## config.mk

```make
export PLATFORM = ihp-sg13g2
export DESIGN_NAME = data_mem_bridge
export DESIGN_NICKNAME = d
export VERILOG_FILES = /design/src/rtl/data_mem_bridge.sv
export SDC_FILE = /design/constraint.sdc
export NUM_CORES = 1
export LEC_CHECK = 0
export BUFFER_PORTS_ARGS = -buffer_cell sg13g2_buf_2
export CAP_MARGIN = 40
export CORE_UTILIZATION = 52
export DETAILED_ROUTE_END_ITERATION = 8
export PLACE_DENSITY = 0.83
export SLEW_MARGIN = 20
export SYNTH_ARGS = -nofsm -noshare
export SYNTH_HDL_FRONTEND = slang
export SYNTH_SLANG_ARGS = --single-unit
```

## constraint.sdc

```tcl
create_clock -name clk -period 1.74 [get_ports clk]
set_clock_uncertainty 0.1 [all_clocks]
set_input_delay 0.522 -clock clk [delete_from_list [all_inputs] [get_ports clk]]
set_output_delay 0.522 -clock clk [all_outputs]
set_load 0.005 [all_outputs]
```

## src/rtl/data_mem_bridge.sv

```systemverilog
// ---------------------------------------------------------------------------
// data_mem_bridge
//
// Purpose:
//   Connects a core's level-style load/store interface to a valid/ready
//   request bus with a one-cycle response pulse. Each core access becomes a
//   single bus transaction. The core stalls on mem_busy until the access
//   retires in DONE. Misaligned accesses are rejected without touching the
//   bus. A response that never arrives is aborted after TIMEOUT_CYCLES.
//
// Handshake:
//   A request transfers on a cycle where bus_req_valid & bus_req_ready are
//   both high. While it waits, addr/write/wdata come from holding registers
//   and do not change. The response is accepted together with the transfer
//   (REQ state) or on any later cycle (RESP state). bus_resp_valid seen in
//   any other state is ignored.
//
// Ports:
//   clk, reset          single clock, synchronous active-high reset
//   data_addr           core data address (must be word aligned)
//   should_read_mem     core load request (level, held until !mem_busy)
//   should_write_mem    core store request (level, wins over read)
//   mem_write_data      core store data
//   mem_read_data       load result / 0 on misalign / DEADBEEF on timeout
//   mem_busy            core stall
//   bus_req_*           request channel to the bus
//   bus_resp_*          response channel from the bus
//   err_sticky          set on any error, cleared only by reset
//   err_code            last error: 00 none, 01 misaligned, 10 timeout
//   dbg_state           current FSM state (0 IDLE, 1 REQ, 2 RESP, 3 DONE)
// ---------------------------------------------------------------------------
module data_mem_bridge #(
   parameter int unsigned TIMEOUT_CYCLES = 255
) (
   input  logic        clk,
   input  logic        reset,
   input  logic [31:0] data_addr,
   input  logic        should_read_mem,
   input  logic        should_write_mem,
   input  logic [31:0] mem_write_data,
   output logic [31:0] mem_read_data,
   output logic        mem_busy,
   output logic        bus_req_valid,
   input  logic        bus_req_ready,
   output logic [31:0] bus_req_addr,
   output logic        bus_req_write,
   output logic [31:0] bus_req_wdata,
   input  logic        bus_resp_valid,
   input  logic [31:0] bus_resp_rdata,
   output logic        err_sticky,
   output logic [1:0]  err_code,
   output logic [1:0]  dbg_state
);

   typedef enum logic [1:0] {
      S_IDLE = 2'd0,
      S_REQ  = 2'd1,
      S_RESP = 2'd2,
      S_DONE = 2'd3
   } state_t;

   localparam logic [7:0] TIMEOUT_LIM = 8'(TIMEOUT_CYCLES);
   localparam logic [1:0] ERR_MISALIGN = 2'b01;
   localparam logic [1:0] ERR_TIMEOUT  = 2'b10;

   state_t      state_q;
   logic [7:0]  cnt_q;
   logic [7:0]  cnt_d;
   logic [31:0] rdata_q;
   logic [31:0] addr_q;
   logic        write_q;
   logic [31:0] wdata_q;
   logic        err_sticky_q;
   logic [1:0]  err_code_q;

   logic        pending;
   logic        aligned;

   assign pending = should_read_mem | should_write_mem;
   assign aligned = (data_addr[1:0] == 2'b00);
   assign cnt_d   = cnt_q + 8'd1;

   always_ff @(posedge clk) begin
      if (reset) begin
         state_q      <= S_IDLE;
         cnt_q        <= 8'd0;
         rdata_q      <= 32'd0;
         addr_q       <= 32'd0;
         write_q      <= 1'b0;
         wdata_q      <= 32'd0;
         err_sticky_q <= 1'b0;
         err_code_q   <= 2'b00;
      end else begin
         case (state_q)
            S_IDLE: begin
               if (pending) begin
                  if (aligned) begin
                     addr_q  <= data_addr;
                     write_q <= should_write_mem;
                     wdata_q <= mem_write_data;
                     state_q <= S_REQ;
                  end else begin
                     rdata_q      <= 32'd0;
                     err_sticky_q <= 1'b1;
                     err_code_q   <= ERR_MISALIGN;
                     state_q      <= S_DONE;
                  end
               end
            end
            S_REQ: begin
               if (bus_req_ready) begin
                  // A response in the same cycle as the handshake completes the access.
                  if (bus_resp_valid) begin
                     if (!write_q) begin
                        rdata_q <= bus_resp_rdata;
                     end
                     state_q <= S_DONE;
                  end else begin
                     cnt_q   <= 8'd0;
                     state_q <= S_RESP;
                  end
               end
            end
            S_RESP: begin
               if (bus_resp_valid) begin
                  if (!write_q) begin
                     rdata_q <= bus_resp_rdata;
                  end
                  state_q <= S_DONE;
               end else if (cnt_d == TIMEOUT_LIM) begin
                  // The cycle that would bring the wait count up to the limit aborts the access.
                  rdata_q      <= 32'hDEAD_BEEF;
                  err_sticky_q <= 1'b1;
                  err_code_q   <= ERR_TIMEOUT;
                  state_q      <= S_DONE;
               end else begin
                  cnt_q <= cnt_d;
               end
            end
            S_DONE: begin
               state_q <= S_IDLE;
            end
            default: begin
               state_q <= S_IDLE;
            end
         endcase
      end
   end

   // The stall is combinational so the core freezes in the cycle the request appears.
   assign mem_busy = !reset &&
                     (((state_q == S_IDLE) && pending) ||
                      (state_q == S_REQ) || (state_q == S_RESP));

   assign bus_req_valid = (state_q == S_REQ);
   assign bus_req_addr  = addr_q;
   assign bus_req_write = write_q;
   assign bus_req_wdata = wdata_q;
   assign mem_read_data = rdata_q;
   assign err_sticky    = err_sticky_q;
   assign err_code      = err_code_q;
   assign dbg_state     = state_q;

endmodule

```

# Word level (Yosys, flattened, before mapping)
# Cells that the tools add are included.
dict set report totals {
  ff_bits 110
  input_bits 102
  out_inout_bits 104
  elab_cells 68
}
dict set report op_classes {
  addsub 1
  n_eq_ne 13
  muxes 30
  n_bitwise 1
  n_reduce_logical 15
}
# op n
set ops {}
lappend ops {{32-bit two-way mux} 7}
lappend ops {{32-bit one-hot mux with 3 select lines} 1}
lappend ops {{8-bit two-way mux} 4}
lappend ops {{2-bit two-way mux} 9}
lappend ops {{8-bit one-hot mux with 2 select lines} 1}
lappend ops {{2-bit != test, second input constant} 6}
lappend ops {{5-bit AND reduction} 2}
lappend ops {{8-bit by 1-bit adder with 8-bit output, second input constant} 1}
lappend ops {{8-bit equality test, second input constant} 1}
lappend ops {{2-bit one-hot mux with 4 select lines} 1}
lappend ops {{3-bit AND reduction} 2}
lappend ops {{6-bit AND reduction} 1}
lappend ops {{1-bit two-way mux} 5}
lappend ops {{2-bit equality test, second input constant} 2}
lappend ops {{2-bit logical NOT} 2}
lappend ops {{2-bit by 1-bit != test with 1-bit output, second input constant} 2}
lappend ops {{2-bit one-hot mux with 2 select lines} 1}
lappend ops {{2-bit nonzero test} 2}
lappend ops {{3-bit != test, second input constant} 1}
lappend ops {{3-bit nonzero test} 1}
lappend ops {{2-bit by 1-bit equality test with 1-bit output, second input constant} 1}
lappend ops {{1-bit logical AND} 2}
lappend ops {{1-bit logical OR} 2}
lappend ops {{1-bit one-hot mux with 2 select lines} 1}
lappend ops {{2 further kinds} 2}

# Logic depth before layout (Yosys ltp)
# Gate-level depths: netlist (run 1).
dict set report depth {
  ltp_word 5
  ltp_mapped 9
  ltp_nobuf 5
}

# Least setup slack after synthesis (run 1)
# OpenSTA, ideal clock, no wires.
dict set report synth_timing {
  path_type {input port to flip-flop}
  startpoint {in data_addr[0]}
  endpoint {reg addr_q[31], in the netlist bus_req_addr[31]}
  setup_ns 0.128
  arrival_time_ns 1.262
  required_ns 1.512
  path_slack_ns 0.250
  path_stages 8
  path_buffers 3
  path_cell_list {nor2_1 -> and2_1 -> buf_1 -> nor2b_1 -> buf_2 -> buf_2 -> nand2_1 -> a21oi_1}
}
dict set report synth_via {
  elab_chain_len 2
}
# element line
set synth_lines {}
lappend synth_lines {{from (decl)} 37} ;# input logic [31:0] data_addr,
lappend synth_lines {{2-bit logical NOT} 80} ;# assign aligned = (data_addr[1:0] == 2'b00);
lappend synth_lines {{3-bit AND reduction (no source line)} -}
lappend synth_lines {{to (signal assigned)} 98} ;# addr_q <= data_addr;
lappend synth_lines {{to (decl)} 70} ;# logic [31:0] addr_q;
# Every way passes these cells.
# A chain may end at the register's enable or synchronous reset.

# Worst setup path after layout (run 1)
dict set report layout_timing {
  startpoint {reg state_q[0], in the netlist dbg_state[0]}
  endpoint {out mem_busy}
}
dict set report layout_via {
  elab_chain_len 5
  elab_cells_between_ends 7
  cone_classes {2 x eq/ne; 5 x reduce/logical}
}
# element line
set layout_lines {}
lappend layout_lines {{from (decl)} 66} ;# state_t state_q;
lappend layout_lines {{from (signal assigned)} 85} ;# state_q <= S_IDLE;
lappend layout_lines {{from (signal assigned)} 101} ;# state_q <= S_REQ;
lappend layout_lines {{from (signal assigned)} 106} ;# state_q <= S_DONE;
lappend layout_lines {{2-bit logical NOT} 152} ;# (((state_q == S_IDLE) && pending) ||
lappend layout_lines {{1-bit logical AND} 152}
lappend layout_lines {{1-bit logical OR} 152}
lappend layout_lines {{1-bit logical OR (*)} 153} ;# (state_q == S_REQ) || (state_q == S_RESP));
lappend layout_lines {{1-bit logical AND (*)} 151} ;# assign mem_busy = !reset &&
lappend layout_lines {{to (decl)} 42} ;# output logic mem_busy,
# Mark *: on every way between the ends. The rest lies on a longest branch, timed or not.

==> results.md, run 1 <==
- IR analysis of the VDD net gives a maximum drop of 7.88 mV.
- The overall routing resource usage is 0.0985.
- The finished layout holds around 980 standard cells, fillers aside.
- For this design the ratio of total power to cell area is 439 mW/mm^2.
- The total DRC errors in the routed layout is 0.
- The tool flagged a number of max-cap violations equal to 0.
- The detailed-route vias per instance is just over 5.
- The number of global-route vias before repair is ~5300.
- The detail-routed net length per standard cell is 22.7 um.
- CTS built an H-tree with a depth of 4.
- The startpoint-to-endpoint class of the critical path is flop to primary output.
- Final hold analysis gives a worst-case slack of 0.184 ns.
- After global routing the overflow that remains totals 0.
- The setup TNS is 0 ns.
- The post-synthesis cell type count is 33.
- The width of the die is between 150 and 200 um.
- The number of hold buffers added after CTS was 0.
- The repair_antennas step left the layout with diodes totalling 0.
- The clock insertion delay at the later pin of the skew report is about 0.33 ns.
- Based on the critical path, the design can be clocked at up to 0.612 GHz.
- The area share of the largest cell type after synthesis is 0.543.
- The number of tap instances is 0.
- The max-slew violation total from the final report is 0.
- Once detail routing completed, the nets flagged for antenna violations numbered 0.
- The share of final-layout standard cells stronger than drive strength 1 is 0.266.
- The worst hold path begins at bus_req_addr[1].
- The part of the cycle the worst path needs is 0.940.
- The data required time of the worst path is approximately 1.1 ns.
- The number of placed instances, taps included, is about 950.
- The path class of the tightest hold or removal check is flop to flop.
- Clock-pin slew was measured on the worst setup and hold paths at approximately 0.040 ns.
- In this run the mean area of a mapped cell was approximately 16 um^2.
- The number of search-and-repair iterations in the first detailed-routing pass is 4.
- The cell count of the worst hold path is 1.
- The largest net degree at the start of global routing is 17.
- At the end of the flow, the number of nets in the layout was 1077.
- The library cell used most frequently in the layout, excluding fill and tap cells, is sg13g2_buf_2.
- The number of buffers created by CTS is 17.
- Setup violations remaining at the end of the flow were counted as 0.
- The minimum setup slack after placement is -0.205 ns.
- The length in cells of the worst reg-to-reg path is 10.
- The floorplan step defined a die boundary enclosing around 0.030 mm^2.
- The area of the mapped netlist is between 0.009 and 0.01 mm^2.
- The sink of the worst hold path is bus_req_addr[1].
- The floorplan step defined a core boundary enclosing approximately 0.019 mm^2.
- Synthesis produced a netlist whose cell count is ~600.
- Across all setup checks in the final design, the least slack found is around 0.10 ns.
- The peak fanout along the critical path is 7.
- The analysis attributes to cell leakage a power of ~420 nW.
- The final number of hold-violating endpoints came to 0.
- STA puts the critical path data arrival time at between 1 and 1.5 ns.
- For this design the top-level I/O count stands at about 200.
- By area the synthesized netlist is led by sg13g2_dfrbpq_1 54%, sg13g2_nand2_1 9.4%, sg13g2_a21oi_1 8.2%.
- At the end of routability-driven placement, the weighted congestion stood at just under 0.6.
- In this run the register-to-register setup slack is around 0.12 ns.
- The transition time of the tightest slew-check pin is roughly 0.27 ns.
- The wire length of the first global-routing pass is around 35 mm.
- Among all flip-flop cells after synthesis, the most frequent one is sg13g2_dfrbpq_1.
- The final HPWL from detailed placement is around 18 mm.
- The number of clock sinks is 110.
- The DRC violation total after the first TritonRoute iteration is 269.
- The final reports fail on max-fanout violations.
- In this run the critical register-to-register path is captured at mem_read_data[9].
- The final core utilization is 0.700.
- The initial standard-cell utilization of the core is 0.530.
- The largest area contributor in the netlist is sg13g2_dfrbpq_1.
- The final critical path time including I/O delays and setup is ~1.6 ns.
- After filler insertion, the fill cell instance count of the layout stands at about 940.
- The total number of placement rows is 36.
- The routed layout has 5021 vias.
- The number of buffers inserted by port buffering is 205.
- Measured against its own limit, the worst slew margin works out to 0.892.
- STA classifies the critical path endpoint as a primary output.
- From synthesis to final layout, the design area changed by 32.2%.
- The run finished, with violations left.
- The number of max-fanout violations in the final report is 1.
- The maximum buffer depth of the clock tree is 2.
- The reg-to-reg critical path startpoint is cnt_q[4].
- For this run, the number of Yosys warnings is 1.
- STA classifies the critical path startpoint as a flop.
- TritonCTS built the clock tree.
- The clock root buffer is sg13g2_buf_4.
- After synthesis the netlist holds a flip-flop and latch count of 110.
- Of the synthesized area, sequential elements account for 0.543.
- The height of the chip is approximately 170 um.
- Wires add up to between 20 and 25 mm.
- The library cells used most frequently in the layout, excluding fill and tap cells, are 215 x sg13g2_buf_2, 129 x sg13g2_nand2_1, 110 x sg13g2_tiehi.
- The initial antenna violation count is 0.
[cell families after synthesis]
kind of cell    share of synthesized area
compound gates                      0.139
flops                               0.543
buf+inv                            0.0656
simple gates                        0.238
mux                                0.0148
other cells                      0.000731
[worst max path at each step]
stage                                start                end  slack (ns)  cells past startpoint
after CTS                         cnt_q[6]   mem_read_data[9]        0.02                     10
final                         dbg_state[0]           mem_busy        0.10                      4
after floorplan               data_addr[0]   bus_req_addr[31]        0.25                      8
after detailed placement  should_write_mem   mem_read_data[9]       -0.20                     11
after global routing              cnt_q[4]   mem_read_data[9]      -0.009                     10
after global placement    should_write_mem  mem_read_data[30]        0.07                      8
[synthesized netlist by cell type, types with 9 or more instances]
cell	instances
sg13g2_nor2_1	21
sg13g2_nand3_1	19
sg13g2_nand2_1	129
sg13g2_nand2b_1	67
sg13g2_o21ai_1	34
sg13g2_and2_1	9
sg13g2_dfrbpq_1	110
sg13g2_inv_1	9
sg13g2_a21oi_2	9
sg13g2_buf_1	29
sg13g2_a21oi_1	90
sg13g2_nor3_1	16
sg13g2_buf_8	9
[registers in the layout, summed over array words and instances (netlist names)]
name	count
err_sticky	1
cnt_q	8
err_code	2
bus_req_addr	32
bus_req_wdata	32
bus_req_write	1
dbg_state	2
mem_read_data	32
[what timing repair did]
action                     in CTS  in global routing
setup buffers                   0                  2
gates resized for setup         1                 10
pin swaps                       0                  3
setup endpoints to repair       5                  6
[metrics by stage]
| step | instance area, um^2 | total power [mW] |
|---|---|---|
| 3_3_place_gp | 12700 | 4.49 |
| 4_1_cts | 13100 | 5.79 |
| 6_report | 13100 | 5.76 |
| 5_1_grt | 13100 | 5.99 |
| 2_1_floorplan | 10700 | 4.22 |
| 3_5_place_dp | 12700 | 4.51 |
[layer usage]
| layer | vias to the layer above | global-route usage | part of all wire | routed length (um) |
|---|---|---|---|---|
| Metal5 | - | 0 | 0.00068 | 15 |
| Metal4 | 2 | 0 | 0.016 | 352 |
| Metal1 | 2729 | - | - | - |
| Metal3 | 77 | 0.162 | 0.46 | 10200 |
| Metal2 | 2213 | 0.240 | 0.52 | 11500 |
[layout make-up]
cell class,instances,area (um^2),area share
inverter,9,49.0,0.00373
clock buffer,17,392,0.0299
tie,110,798,0.0608
timing repair buffer,292,2590,0.197
sequential,110,5400,0.411
clock inverter,2,10.9,0.000829
multi-input combinational,435,3890,0.296
[power by group]
group	switching [mW]	total [mW]	internal, mW
Combinational	0.400	0.794	0.394
Clock	0.580	1.28	0.696
Sequential	0.0700	3.69	3.62
[critical path, stage by stage, from the launching register on]
cell	delay [ns]
sg13g2_dfrbpq_1	0.24
sg13g2_buf_1	0.12
sg13g2_a21o_1	0.12
sg13g2_a21oi_1	0.09
sg13g2_buf_2	0.11
Power figures use the tool's default switching activity.
==> run 2, diff against run 1 <==
--- a/config.mk
+++ b/config.mk
@@ -10,4 +10,5 @@
 export CORE_UTILIZATION = 52
 export DETAILED_ROUTE_END_ITERATION = 8
+export HOLD_SLACK_MARGIN = 0.15
 export PLACE_DENSITY = 0.83
 export SLEW_MARGIN = 20
==> constraint.sdc (replaced) <==
create_clock -name clk -period 1.74 [get_ports clk]
set_clock_uncertainty 0.1 [all_clocks]
set_input_delay 0.261 -clock clk [delete_from_list [all_inputs] [get_ports clk]]
set_output_delay 0.261 -clock clk [all_outputs]
set_load 0.005 [all_outputs]
==> run 2 against run 1 <==
The flow still finishes with violations (max-fanout violations). Via count rose by 14%. Worst hold slack got worse by 0.022 ns. Sequential power hardly changed. Highest routed layer unchanged.
==> results.md, run 2 (synthesis gave the netlist of run 1 again) <==
- The cell count of the worst hold path is 4.
- Data on the critical path arrives at its endpoint at 1.66 ns.
- The run finished, with violations left.
- The net switching share of the total power is 0.190.
- The minimum setup slack after placement is 0.0709 ns.
- Of the available clock period, the critical path in the final layout requires 0.894.
- Before antenna repair, the detailed router went through 5 iterations.
- The number of max-fanout violations in the final report is 1.
- The worst setup slack for register-to-register paths is ~0.18 ns.
- The power per cell area is 414 mW/mm^2.
- In this run the deepest clock path goes through 2 buffers.
- The CTS tree is done.
- The depth of the CTS H-tree is 4.
- The die is 173 um tall.
- The max-slew violation total from the final report is 0.
- The leading cell type in the layout, fill and taps excluded is sg13g2_buf_2.
- Setup repair after global routing left no endpoint under its margin.
- The weighted congestion reported at the end of routability-driven placement is approximately 0.61.
- Of the total power, the clock network draws 0.224.
- The clock root buffer is sg13g2_buf_4.
- The checks that failed: max-fanout violations.
- Entering global routing, the biggest net connects 17 pins.
- For this run the aggregate overflow at the end of global routing stands at 0.
- The top cell types in the final layout, fill and taps aside, are 218 x sg13g2_buf_2, 129 x sg13g2_nand2_1, 110 x sg13g2_dfrbpq_1, 110 x sg13g2_tiehi, 90 x sg13g2_a21oi_1.
- The final number of hold-violating endpoints came to 0.
- At the pin with the least slew margin, the transition time is around 0.36 ns.
- The finished cells cover between 0.01 and 0.015 mm^2.
- The initial antenna violation count is 0.
- The peak fanout along the critical path is 8.
- The total instance count after detailed placement is roughly 940.
- Across every metal layer, demand over resource in global routing totals 0.123.
- The reported leakage power is 388 nW.
- The final HPWL from detailed placement is 18.3 mm.
- Clock-pin slew was measured on the worst setup and hold paths at about 0.040 ns.
- The tree built by TritonCTS fans out to 110 sinks.
- The total DRC errors in the routed layout is 0.
- Compared with the post-synthesis result, the final layout area differs by 43.8%.
- TritonCTS created 17 clock buffers.
- Measured on the finished design, the core utilization comes to 0.762.
- In the detailed route, the total length drawn on Metal3 is approximately 11 mm.
- The wire length of the first global-routing pass is between 40 and 50 mm.
- The routed length on Metal4 is 1.94 mm.
- In the final routing, the length of wire on Metal2 measures 14.6 mm.
- Counting cells, the worst reg-to-reg path comes to 6.
- The worst register-to-register path ends at mem_read_data[14].
- The number of tap instances is 0.
- STA classifies the critical path startpoint as a flop.
- The count of pins on the block boundary is 206.
- Of the total power, combinational logic draws 0.151.
- In this run the cell area measured after placement is between 0.01 and 0.015 mm^2.
- The final layout contains routed wiring with a total length of about 28 mm.
- The first element of the critical path is dbg_state[0].
- Buffers placed on the I/O ports in this run total between 200 and 250.
- The number of setup violations in the final report is 0.
- The area of the core is 0.0187 mm^2.
- In this run the power spent charging and discharging nets is 1.12 mW.
- The share of total power dissipated in sequential elements is 0.626.
- The worst ir drop on vdd is roughly 8.3 mV.
- The relative slew slack is 0.858.
- For this configuration, the core starts out at a cell density of 0.530.
- The number of vias after detailed routing is 5731.
- The total number of placement rows is 36.
- The number of nets at the end of the flow is about 1100.
- The post-layout worst setup margin is ~0.18 ns.
- Counting I/O delays and the setup requirement, the final critical path takes 1.56 ns.
- The data required time of the worst path is ~1.9 ns.
- The antenna violation net count after detailed routing is 0.
- The DRC violation total after the first TritonRoute iteration is about 410.
- The end of the critical path is mem_read_data[14].
- The type of the tightest min-delay check is input pin to flop.
- The reg-to-reg critical path startpoint is dbg_state[0].
- The count of maximum capacitance violations is 0.
- The startpoint-to-endpoint class of the critical path is flop to flop.
- From left edge to right edge, the die measures 173 um.
- The worst hold path begins at bus_resp_rdata[18].
- The internal portion of the total power is 4.78 mW.
- The die covers between 0.02 and 0.03 mm^2.
- The number of global-route vias before repair is slightly below 6000.
- After detailed routing, the average wire length per cell comes to 26.5 um.
- The clock reaches the later pin of the worst-skew pair after 0.34 ns.
- The worst setup path is captured at a flop.
- The number of inserted diodes is 0.
- The upper clock frequency limit is roughly 0.64 GHz.
- The setup TNS is 0 ns.
- The detailed-route vias per instance is 5.52.
- The share of final-layout standard cells stronger than drive strength 1 is 0.245.
- The count of cells in the finished layout, fillers not included, comes to between 1000 and 1500.
## run 2: cell count changes in the layout (fill, tap and decap cells not counted), moves of 2 or more
cell	previous run	this run
sg13g2_buf_1	71	52
sg13g2_dfrbpq_1	104	110
sg13g2_buf_8	20	18
sg13g2_dlygate4sd3_1	0	81
sg13g2_buf_2	215	218
sg13g2_dfrbpq_2	6	0
## run 2: repair_timing
action	CTS	global route
hold endpoints to repair	80	1
hold buffers	80	1
gates resized for setup	0	1
setup endpoints to repair	0	2
setup buffers	0	0
## run 2: power groups by stage
stage                     sequential [mW]  combinational, mW  clock, mW
after floorplan                      3.71              0.511          0
after global placement               3.73              0.736          0
after detailed placement             3.73              0.747          0
after CTS                            3.69              0.863       1.33
after global routing                 3.70              0.973       1.44
final                                3.69              0.890       1.32
## run 2: critical path: stages, from the launching register on
cell	delay [ns]
sg13g2_dfrbpq_1	0.22
sg13g2_buf_1	0.14
sg13g2_nor2b_1	0.27
sg13g2_a22oi_1	0.14
sg13g2_nor2_1	0.32
sg13g2_nand3b_1	0.15
sg13g2_o21ai_1	0.06
## run 2: worst min path at each step
stage | endpoint | slack [ns]
after floorplan | bus_req_addr[0] | 0.16
after global placement | err_sticky | 0.18
after detailed placement | bus_req_addr[9] | 0.19
after CTS | mem_read_data[1] | 0.15
after global routing | mem_read_data[10] | 0.15
final | mem_read_data[18] | 0.16
## run 2: per-layer routing
metal,global-route usage,part of all wire
Metal2,0.334,0.53
Metal3,0.169,0.40
Metal4,0.0105,0.071
Metal5,0,0.00047
## run 2: area by class of cell
cell class	count	area [um^2]
sequential	110	5390
fill	775	4470
multi-input combinational	435	3890
timing repair buffer	355	3750
tie	110	798
clock buffer	17	392
inverter	9	49.0
clock inverter	2	10.9
## run 2: stage by stage
| stage | total power [mW] | hold slack, ns |
|---|---|---|
| floorplan | 4.22 | 0.163 |
| global placement | 4.46 | 0.183 |
| detailed placement | 4.48 | 0.191 |
| CTS | 5.88 | 0.150 |
| global route | 6.12 | 0.152 |
| finish | 5.91 | 0.161 |
==> run 3, diff against run 2 <==
- GPL_TIMING_DRIVEN: default -> 0
==> run 3 against run 2 <==
The run still ends with max-fanout violations unresolved. Worst hold slack got worse by 0.00059 ns. Clock power barely moved. Power grew 2.3%. Die area unchanged. Critical path depth up 2. Combinational power rose by 17%. Cell count up 2.6%. Flip-flop and latch count is the same. Largest cell class unchanged. Highest routed layer unchanged.
==> results.md, run 3 (synthesis gave the netlist of run 1 again) <==
- The number of buffers created by CTS is 17.
- The worst-case hold slack is 0.161 ns.
- The height of the chip is about 170 um.
- Among cell families on the critical path, the largest total delay comes from simple AND/OR/NAND/NOR gates.
- In this run the worst path has a maximum fanout of 8.
- STA puts the critical path data arrival time at approximately 1.8 ns.
- The wire length of the first global-routing pass is around 44 mm.
- The reported leakage power is 373 nW.
- The clock insertion delay at the later pin of the skew report is 0.34 ns.
- The Metal3 demand-to-capacity share in global routing is 0.181.
- The congestion estimate from routability-driven global placement came to ~0.59.
- The number of setup violations in the final report is 0.
- After floorplanning, the core was sized to cover ~0.019 mm^2.
- The share of final-layout standard cells stronger than drive strength 1 is 0.256.
- The initial standard-cell utilization of the core is 0.530.
- The overall routing resource usage is 0.131.
- The critical path contains buffers and inverters numbering 3 combined.
- The number of clock sinks is 110.
- Derived from the worst setup path, the maximum achievable clock frequency is 0.606 GHz.
- For this block, the via count after detailed routing is between 6000 and 7000.
- Of the total power, registers draw 0.610.
- The width of the die is about 170 um.
- During I/O placement, the number of pins put on the boundary was 206.
- The data required time of the worst path is roughly 1.9 ns.
- The worst setup path is launched from a flop.
- The net switching power of the design is 1.17 mW.
- The floorplan has 36 rows.
- Of the total power, combinational logic draws 0.172.
- The total DRC errors in the routed layout is 0.
- The power per cell area is ~410 mW/mm^2.
- The detail route stage leaves a number of antenna-violating nets equal to 0.
- Of the total power, the clock network draws 0.218.
- The checks that failed: max-fanout violations.
- The number of global-route vias before repair is 6022.
- CTS placed an instance of sg13g2_buf_4 at the clock tree root.
- The number of search-and-repair iterations in the first detailed-routing pass is 5.
- The library cells used most frequently in the layout, excluding fill and tap cells, are 216 x sg13g2_buf_2, 128 x sg13g2_nand2_1, 110 x sg13g2_dfrbpq_1, 110 x sg13g2_tiehi, 88 x sg13g2_a21oi_1.
- The transition time of the tightest slew-check pin is about 0.36 ns.
- The number of nets at the end of the flow is 1167.
- Dividing the detail-routed via count by the number of cells gives 5.65.
- After routing the design area is approximately 0.015 mm^2.
- The minimum setup slack after placement is -0.178 ns.
- The max-slew violation total from the final report is 0.
- The depth of the CTS H-tree is 4.
- For the finished layout, the period the worst path requires is roughly 1.6 ns.
- After clock tree synthesis, the clock-pin slew on the worst setup and hold paths is 0.04 ns.
- The fill cell total of the finished layout is between 700 and 800.
- After detailed placement, the total cell area comes to approximately 0.013 mm^2.
- Of the total power, the share spent switching nets is 0.193.
- The worst pin sits at a relative slew slack of 0.855.
- The CTS tree is done.
- Entering global routing, the biggest net connects 17 pins.
- The leading cell type in the layout, fill and taps excluded is sg13g2_buf_2.
- The synthesis-to-finish area growth is 48.5%.
- The global route total overflow is 0.
- The final number of hold-violating endpoints is 0.
- Tap insertion was completed with 0 tapcells.
- The internal power is between 4 and 5 mW.
- IR analysis of the VDD net gives a maximum drop of 9.22 mV.
- In the final layout, flip-flops and latches occupy approximately 0.0054 mm^2.
- The Metal2 usage is 0.352.
- The count of maximum capacitance violations is 0.
- The post-layout worst setup margin is between 0.09 and 0.1 ns.
- The run finished, with violations left.
- The number of max-fanout violations in the final report was 1.
- The critical path goes through nand4_1, or3_1, a221oi_1, buf_4, buf_8, buf_1, nand3_1, a21oi_2.
- Summed over all nets, the half-perimeter wirelength after detailed placement is ~20 mm.
- After global routing, the most crowded layer is Metal2.
- The die outline area is approximately 0.03 mm^2.
- After detailed routing, the average wire length per cell comes to approximately 28 um.
- The startpoint-to-endpoint class of the critical path is flop to flop.
- The initial antenna violation count was 0.
- The part of the cycle the worst path needs is 0.948.
- The wire length reported by the detailed router is 29.5 mm.
- The number of antenna diodes in the final layout is 0.
- The slowest stage of the critical path is the sg13g2_dfrbpq_1 cell.
- STA classifies the critical path endpoint as a flop.
- For this run, global-route usage on Metal4 was measured as 0.0118.
- The type of the tightest min-delay check is input pin to flop.
- The peak per-stage delay on the critical path is about 0.21 ns.
- The maximum buffer depth of the clock tree is 2.
- Summing all multi-input logic gate instances after layout gives between 0.003 and 0.004 mm^2.
- The DRC violation total after the first TritonRoute iteration is roughly 420.
- Setup repair after global routing left no endpoint under its margin.
- The number of buffers inserted by port buffering is slightly above 200.
run 3: changes by cell type in the layout (fill, tap and decap cells not counted), moves of 2 or more:
cell / before / now
sg13g2_buf_2: 218 / 216
sg13g2_buf_8: 18 / 26
sg13g2_nor2_2: 2 / 4
sg13g2_buf_1: 52 / 57
sg13g2_dlygate4sd3_1: 81 / 86
sg13g2_a21oi_2: 9 / 11
sg13g2_nor2_1: 21 / 19
sg13g2_buf_4: 3 / 12
sg13g2_a21oi_1: 90 / 88
run 3: through the flow:
stage                     instances  utilization  power [mW]  TNS [ns]
final                          1065        0.787        6.04         0
after global placement          920        0.670        4.54         0
after detailed placement        960        0.686        4.59     -7.09
after global routing           1065        0.787        6.24         0
after floorplan                 717            -        4.22         0
after CTS                      1063        0.781        6.01         0
run 3: final timing paths:
check	from	endpoint	slack [ns]	cells past startpoint
min reg2reg	bus_req_addr[1]	bus_req_addr[1]	0.17	1
max reg2reg	cnt_q[3]	mem_read_data[19]	0.09	8
max	cnt_q[3]	mem_read_data[19]	0.09	8
min	bus_resp_rdata[2]	mem_read_data[2]	0.16	4
run 3: tightest hold or removal path, cell delays in order:
cell and delay (ns):
sg13g2_buf_2 0.06, sg13g2_mux2_1 0.11, sg13g2_a21oi_1 0.08, sg13g2_nor3_1 0.04
run 3: area by class of cell:
| type | count | share of cell area |
|---|---|---|
| Buffer | 51 | 0.0399 |
| Tie cell | 110 | 0.0541 |
| Inverter | 9 | 0.00332 |
| Sequential cell | 110 | 0.365 |
| Multi-Input combinational cell | 435 | 0.265 |
| Clock inverter | 2 | 0.000738 |
| Clock buffer | 17 | 0.0266 |
| Timing Repair Buffer | 331 | 0.245 |
run 3: per-layer routing:
layer | vias up | routed length (um) | part of all wire
Metal3 | 303 | 12000 | 0.41
Metal4 | 4 | 2440 | 0.083
Metal2 | 2800 | 15100 | 0.51
Metal5 | - | 19 | 0.00064
Metal1 | 2906 | - | -
run 3: repair_timing:
item,CTS,global route
setup endpoints to repair,55,69
resized for setup,9,13
hold endpoints to repair,84,3
setup buffers,2,0
pin swaps,1,1
hold buffers,83,3
run 3: power by group through the flow:
stage | Combinational (mW) | Sequential (mW) | Clock, mW
global route | 1.12 | 3.69 | 1.43
floorplan | 0.511 | 3.71 | 0
CTS | 0.997 | 3.68 | 1.33
finish | 1.04 | 3.68 | 1.32
global placement | 0.822 | 3.71 | 0
detailed placement | 0.872 | 3.72 | 0
